**config.mk**
```make
export PLATFORM = ihp-sg13g2
export DESIGN_NAME = commit_retire
export DESIGN_NICKNAME = d
export VERILOG_FILES = /design/src/rtl/ooop_pkg.sv /design/src/rtl/free_tag_fifo.sv /design/src/rtl/commit_retire.sv
export SDC_FILE = /design/constraint.sdc
export NUM_CORES = 1
export LEC_CHECK = 0
export BUFFER_PORTS_ARGS = -buffer_cell sg13g2_buf_4
export CELL_PAD_IN_SITES_DETAIL_PLACEMENT = 0
export CELL_PAD_IN_SITES_GLOBAL_PLACEMENT = 2
export CORE_ASPECT_RATIO = 1.25
export CORE_MARGIN = 35
export CORE_UTILIZATION = 43
export CTS_BUF_LIST = sg13g2_buf_8
export CTS_CLUSTER_DIAMETER = 120
export DETAILED_ROUTE_END_ITERATION = 8
export PLACE_DENSITY = 0.95
export SETUP_SLACK_MARGIN = 0.1
export SLEW_MARGIN = 25
export SYNTH_ARGS = -nofsm -noshare
export SYNTH_HDL_FRONTEND = slang
export SYNTH_SLANG_ARGS = --single-unit
```
**constraint.sdc**
```tcl
create_clock -name clk -period 2.9 [get_ports clk]
set_input_delay 0 -clock clk [delete_from_list [all_inputs] [get_ports clk]]
set_output_delay 0 -clock clk [all_outputs]
set_load 0.01 [all_outputs]
```
**src/rtl/ooop_pkg.sv**
```systemverilog
// Shared out-of-order core parameters used by the commit/retire slice.
package ooop_pkg;

    localparam int N_PHYS_REGS = 64;
    localparam int PREG_W      = $clog2(N_PHYS_REGS);
    localparam int ROB_TAG_W   = 5;

    // ROB tags are a modular sequence; the successor wraps at 2^ROB_TAG_W.
    function automatic logic [ROB_TAG_W-1:0] next_rob_tag(input logic [ROB_TAG_W-1:0] tag);
        return tag + ROB_TAG_W'(1);
    endfunction

endpackage

```
**src/rtl/free_tag_fifo.sv**
```systemverilog
// Registered FIFO returning freed physical register tags to the free list.
module free_tag_fifo #(
    parameter int WIDTH = 6,
    parameter int DEPTH = 4
) (
    input  logic             clk,
    input  logic             rst,
    input  logic             push,
    input  logic [WIDTH-1:0] push_data,
    input  logic             pop,
    output logic [WIDTH-1:0] pop_data,
    output logic             full,
    output logic             empty
);

    localparam int AW = $clog2(DEPTH);

    logic [WIDTH-1:0] mem [DEPTH];
    logic [AW-1:0]    wr_ptr_reg;
    logic [AW-1:0]    rd_ptr_reg;
    logic [AW:0]      count_reg;
    logic [AW:0]      count_next;
    logic             push_ok;
    logic             pop_ok;

    assign full    = (count_reg == (AW+1)'(DEPTH));
    assign empty   = (count_reg == '0);
    assign push_ok = push & ~full;
    assign pop_ok  = pop & ~empty;

    // Head is forced to zero when nothing is queued so reset/drained state is clean.
    assign pop_data = empty ? '0 : mem[rd_ptr_reg];

    always_comb begin
        count_next = count_reg;
        if (push_ok && !pop_ok) begin
            count_next = count_reg + 1'b1;
        end else if (pop_ok && !push_ok) begin
            count_next = count_reg - 1'b1;
        end
    end

    always_ff @(posedge clk) begin
        if (rst) begin
            wr_ptr_reg <= '0;
            rd_ptr_reg <= '0;
            count_reg  <= '0;
        end else begin
            if (push_ok) begin
                wr_ptr_reg <= wr_ptr_reg + 1'b1;
            end
            if (pop_ok) begin
                rd_ptr_reg <= rd_ptr_reg + 1'b1;
            end
            count_reg <= count_next;
        end
    end

    always_ff @(posedge clk) begin
        if (push_ok) begin
            mem[wr_ptr_reg] <= push_data;
        end
    end

endmodule

```
**src/rtl/commit_retire.sv**
```systemverilog
// Retire stage: counts commits, checks ROB order, and returns freed registers.
module commit_retire
    import ooop_pkg::*;
#(
    parameter int FREE_Q_DEPTH = 4,
    parameter int CNT_W        = 32
) (
    input  logic                 clk,
    input  logic                 rst,
    input  logic                 flush_i,
    input  logic                 commit_valid_i,
    output logic                 commit_ready_o,
    input  logic [ROB_TAG_W-1:0] commit_tag_i,
    input  logic                 commit_rd_used_i,
    input  logic [PREG_W-1:0]    commit_dest_new_i,
    input  logic [PREG_W-1:0]    commit_dest_old_i,
    output logic                 free_valid_o,
    input  logic                 free_ready_i,
    output logic [PREG_W-1:0]    free_tag_o,
    output logic [CNT_W-1:0]     retire_count_o,
    output logic                 last_valid_o,
    output logic [ROB_TAG_W-1:0] last_tag_o,
    output logic [PREG_W-1:0]    last_dest_o,
    output logic                 order_err_o
);

    logic                 q_full;
    logic                 q_empty;
    logic                 accept;
    logic                 push;
    logic                 pop;
    logic [CNT_W-1:0]     count_reg;
    logic [ROB_TAG_W-1:0] exp_tag_reg;
    logic                 last_valid_reg;
    logic [ROB_TAG_W-1:0] last_tag_reg;
    logic [PREG_W-1:0]    last_dest_reg;
    logic                 order_err_reg;

    // A full queue blocks even when it is draining this cycle, keeping ready off the pop path.
    assign commit_ready_o = ~rst & ~flush_i & ~q_full;
    assign accept         = commit_valid_i & commit_ready_o;
    assign push           = accept & commit_rd_used_i & (commit_dest_old_i != '0);
    assign free_valid_o   = ~q_empty;
    assign pop            = free_valid_o & free_ready_i;

    free_tag_fifo #(
        .WIDTH (PREG_W),
        .DEPTH (FREE_Q_DEPTH)
    ) u_free_q (
        .clk       (clk),
        .rst       (rst),
        .push      (push),
        .push_data (commit_dest_old_i),
        .pop       (pop),
        .pop_data  (free_tag_o),
        .full      (q_full),
        .empty     (q_empty)
    );

    always_ff @(posedge clk) begin
        if (rst) begin
            count_reg      <= '0;
            exp_tag_reg    <= '0;
            last_valid_reg <= 1'b0;
            last_tag_reg   <= '0;
            last_dest_reg  <= '0;
            order_err_reg  <= 1'b0;
        end else if (flush_i) begin
            exp_tag_reg    <= '0;
            last_valid_reg <= 1'b0;
        end else if (accept) begin
            count_reg      <= count_reg + 1'b1;
            exp_tag_reg    <= next_rob_tag(commit_tag_i);
            last_valid_reg <= 1'b1;
            last_tag_reg   <= commit_tag_i;
            if (commit_rd_used_i) begin
                last_dest_reg <= commit_dest_new_i;
            end
            if (commit_tag_i != exp_tag_reg) begin
                order_err_reg <= 1'b1;
            end
        end
    end

    assign retire_count_o = count_reg;
    assign last_valid_o   = last_valid_reg;
    assign last_tag_o     = last_tag_reg;
    assign last_dest_o    = last_dest_reg;
    assign order_err_o    = order_err_reg;

endmodule

```
==> out/qor.csv <==
stage,metric,value,unit
clock_network,root_buffer,buf_8,
timing,tightest_slew,0.430,ns
finish,fin_cells,609,
routing,wl_per_cell,25.0,um
placed_design,post-dp-hpwl,11.9,mm
floorplan,io_pins,76,
pwr,peakVddDrop,6.77,mV
global_route,overflow,0,
timing,period_share,0.620,
worst_setup_path,crit_path_start_kind,primary input,
worst_setup_path,slowest_stage,dlygate4sd3_1,
finish,nFillCells,894,
global_route,antenna_found_initial,0,
global_route,grt_pass1_vias,3394,
clock_network,cts_max_path_buffers,2,
worst_setup_path,worstSetupEndpointType,register,
timing,finalHoldViolations,0,
pwr,seqPwrFrac,0.643,
global_route,grt_use_total,0.0495,
worst_setup_path,worst-endpoint-required,3.01,ns
pwr,combPwrFrac,0.059,
floorplan,row_count,38,
global_route,metal2_usage,0.126,
floorplan,die_y,220,um
timing,drv_fanout,1,
pwr,sw_frac_of_total,0.155,
floorplan,nWellTaps,0,
global_route,use_metal3,0.0762,
floorplan,fp.dieArea,41700,um^2
floorplan,start_util,0.450,
finish,multi_input_area,3260,um^2
timing,period_needed,1.80,ns
routing,vias,3239,
pwr,internal_power,0.00212,W
synthesis,yosysSeqAreaShare,0.527,
clock_network,post_cts_resized,0,
pwr,finalPower,0.00251,W
clock_network,htree_levels,4,
finish,drive_above_1_share,0.164,
finish,syn2layout_area_growth,30.6,%
worst_setup_path,crit_type,in2reg,
finish,largest_register_ffs,32,
clock_network,cts-buffers-inserted,17,
worst_setup_path,worstPathArrival,1.91,ns
timing,slew_viol_final,0,
clock_network,cts_tree,done,
timing,tns,0,ns
clock_network,clkLatencyLatePin,0.23,ns
timing,hold_slack,0.0171,ns
pwr,pwr_density_cell,249,nW/um^2
routing,viasPerCell,5.32,
pwr,p_switching,0.000388,W
finish,final-seq-area,4070,um^2
placed_design,place.gp.congestion,0.514,
global_route,grt_pass1_wl,23.5,mm
timing,fmax,556,MHz
worst_setup_path,critPathMaxStageDelay,0.38,ns
routing,drc,0,
floorplan,core_area,17200,um^2
synthesis,avgSynthCellArea,18.7,um^2
synthesis,yosysUniqueCellTypes,35,
floorplan,die_w,190,um
timing,relSlewSlack,0.829,
worst_setup_path,cp_common_cell,buf_1,
routing,dr.pass1.iters,4,
routing,drtIter0Drc,142,
job,maxCapViolations,0,
synthesis,synth_ff_type,dfrbpq_1,
timing,clock_skew,0.00698,ns
run_status,status,"finished, violations left",
global_route,metal4_usage,0.000520,
synthesis,ys_seq_elements,83,
synthesis,syn-instance-count,412,
pwr,power_leakage,508,nW
global_route,grt-busiest-layer,Metal2,
synthesis,syn_area,7720,um^2
clock_network,clock-sinks,83,
placed_design,placed_cells,555,
finish,n_antenna_cell,0,
placed_design,portBuffers,75,
timing,rsz0062_at_grt,false,
timing,setup_viol,0,
finish,nNetsFinal,621,
global_route,grt_max_degree,17,
worst_setup_path,crit_path_max_fanout,8,
pwr,power.clock.fraction,0.298,
routing,wirelength,15.2,mm
worst_setup_path,crit_chain,dlygate4sd3_1 > buf_4 > nor2_2 > o21ai_1 > inv_4 > nand4_1 > buf_1 > buf_1 > nor3_1 > mux2_1,
clock_network,clkTransAtPathRegs,0.03,ns
routing,ant_nets,0,
min_path,hold_class,in2reg,
run_status,violations,fanout limit,
synthesis,yosysWarningCount,1,
worst max-delay path: cells and delay by family:
| kind | cells | cell delay (ns) |
|---|---|---|
| mux | 1 | 0.19 |
| buf+inv | 5 | 0.92 |
| simple gates | 3 | 0.60 |
| compound gates | 1 | 0.21 |
worst paths after layout:
kind	depth (start not counted)	from	slack [ns]	to
min	4	flush_i	0.02	exp_tag_reg[3]
min reg2reg	2	order_err_o	0.29	order_err_o
max	10	rst	1.10	retire_count_o[31]
max reg2reg	7	retire_count_o[10]	1.13	retire_count_o[31]
power groups by stage:
stage               clock (W)  sequential, W  combinational (W)
global route         0.000814        0.00161           0.000164
finish               0.000749        0.00161           0.000148
global placement            0        0.00163           0.000129
CTS                  0.000777        0.00161           0.000149
floorplan                   0        0.00162          0.0000866
detailed placement          0        0.00163           0.000131
cell type report:
class | count | area share
clock buffer | 17 | 0.0398
multi-input combinational | 284 | 0.324
sequential | 83 | 0.403
clock inverter | 13 | 0.00702
tie | 83 | 0.0597
inverter | 13 | 0.00756
timing repair buffer | 116 | 0.159
cells by family (layout without fill, tap and decap cells):
group           count (synthesis)  in the layout  share of synthesized area
mux                            40             40                      0.109
flops                          83             83                      0.527
xor+xnor                       23             23                     0.0432
buf+inv                        44            159                     0.0500
simple gates                  170            170                      0.208
compound gates                 51             51                     0.0616
other cells                     1             83                   0.000940
placed cells by master, fill, tap and decap left out:
cell type,n
a221oi_1,1
dfrbpq_1,83
inv_1,25
nor2b_1,9
buf_4,75
nand2b_1,2
or3_1,12
nand3_1,22
and2_1,11
nor2_1,35
and2_2,1
o21ai_1,19
and3_1,4
tiehi,83
xor2_1,10
nor4_2,1
buf_8,17
nor4_1,2
dlygate4sd3_1,24
buf_1,17
nand2_1,31
inv_4,1
mux4_1,6
a21oi_1,29
a21o_1,2
nor3_1,8
nor2_2,2
xnor2_1,13
and4_1,4
mux2_1,34
nand4_1,14
or4_1,4
nand3b_1,4
or2_1,1
nor3_2,3
cells in the mapped netlist, types with 4 or more instances:
library cell  number  share of area
nand3b_1           4         0.0066
nor2_1            35          0.033
nand3_1           22          0.026
and4_1             4         0.0075
nor2b_1            9          0.011
buf_4              4         0.0075
xnor2_1           13          0.024
xor2_1            10          0.019
nand4_1           14          0.020
dfrbpq_1          83           0.53
nor3_1             8         0.0094
or4_1              4         0.0075
nand2_1           31          0.029
buf_1             20          0.019
and3_1             4         0.0066
or3_1             12          0.020
mux4_1             6          0.030
a21oi_1           29          0.034
mux2_1            34          0.080
buf_2              4         0.0047
inv_1             12         0.0085
and2_1            11          0.013
o21ai_1           19          0.022
metrics by stage:
step / instance area (um^2) / setup WS (ns) / util
2_1_floorplan: 8320 / 1.66 / -
3_3_place_gp: 9220 / 1.17 / 0.537
3_5_place_dp: 9220 / 1.11 / 0.537
4_1_cts: 10100 / 1.09 / 0.587
5_1_grt: 10100 / 0.913 / 0.587
6_report: 10100 / 1.10 / 0.587
layer usage:
layer	vias up	routed length, um
Metal1	1804	-
Metal5	-	0
Metal2	1408	8600
Metal3	27	6430
Metal4	0	192
what timing repair did:
item / in CTS / in global routing
hold buffers: 24 / 0
setup buffers: 0 / 0
hold endpoints to repair: 38 / 0
Power figures use the tool's default switching activity.
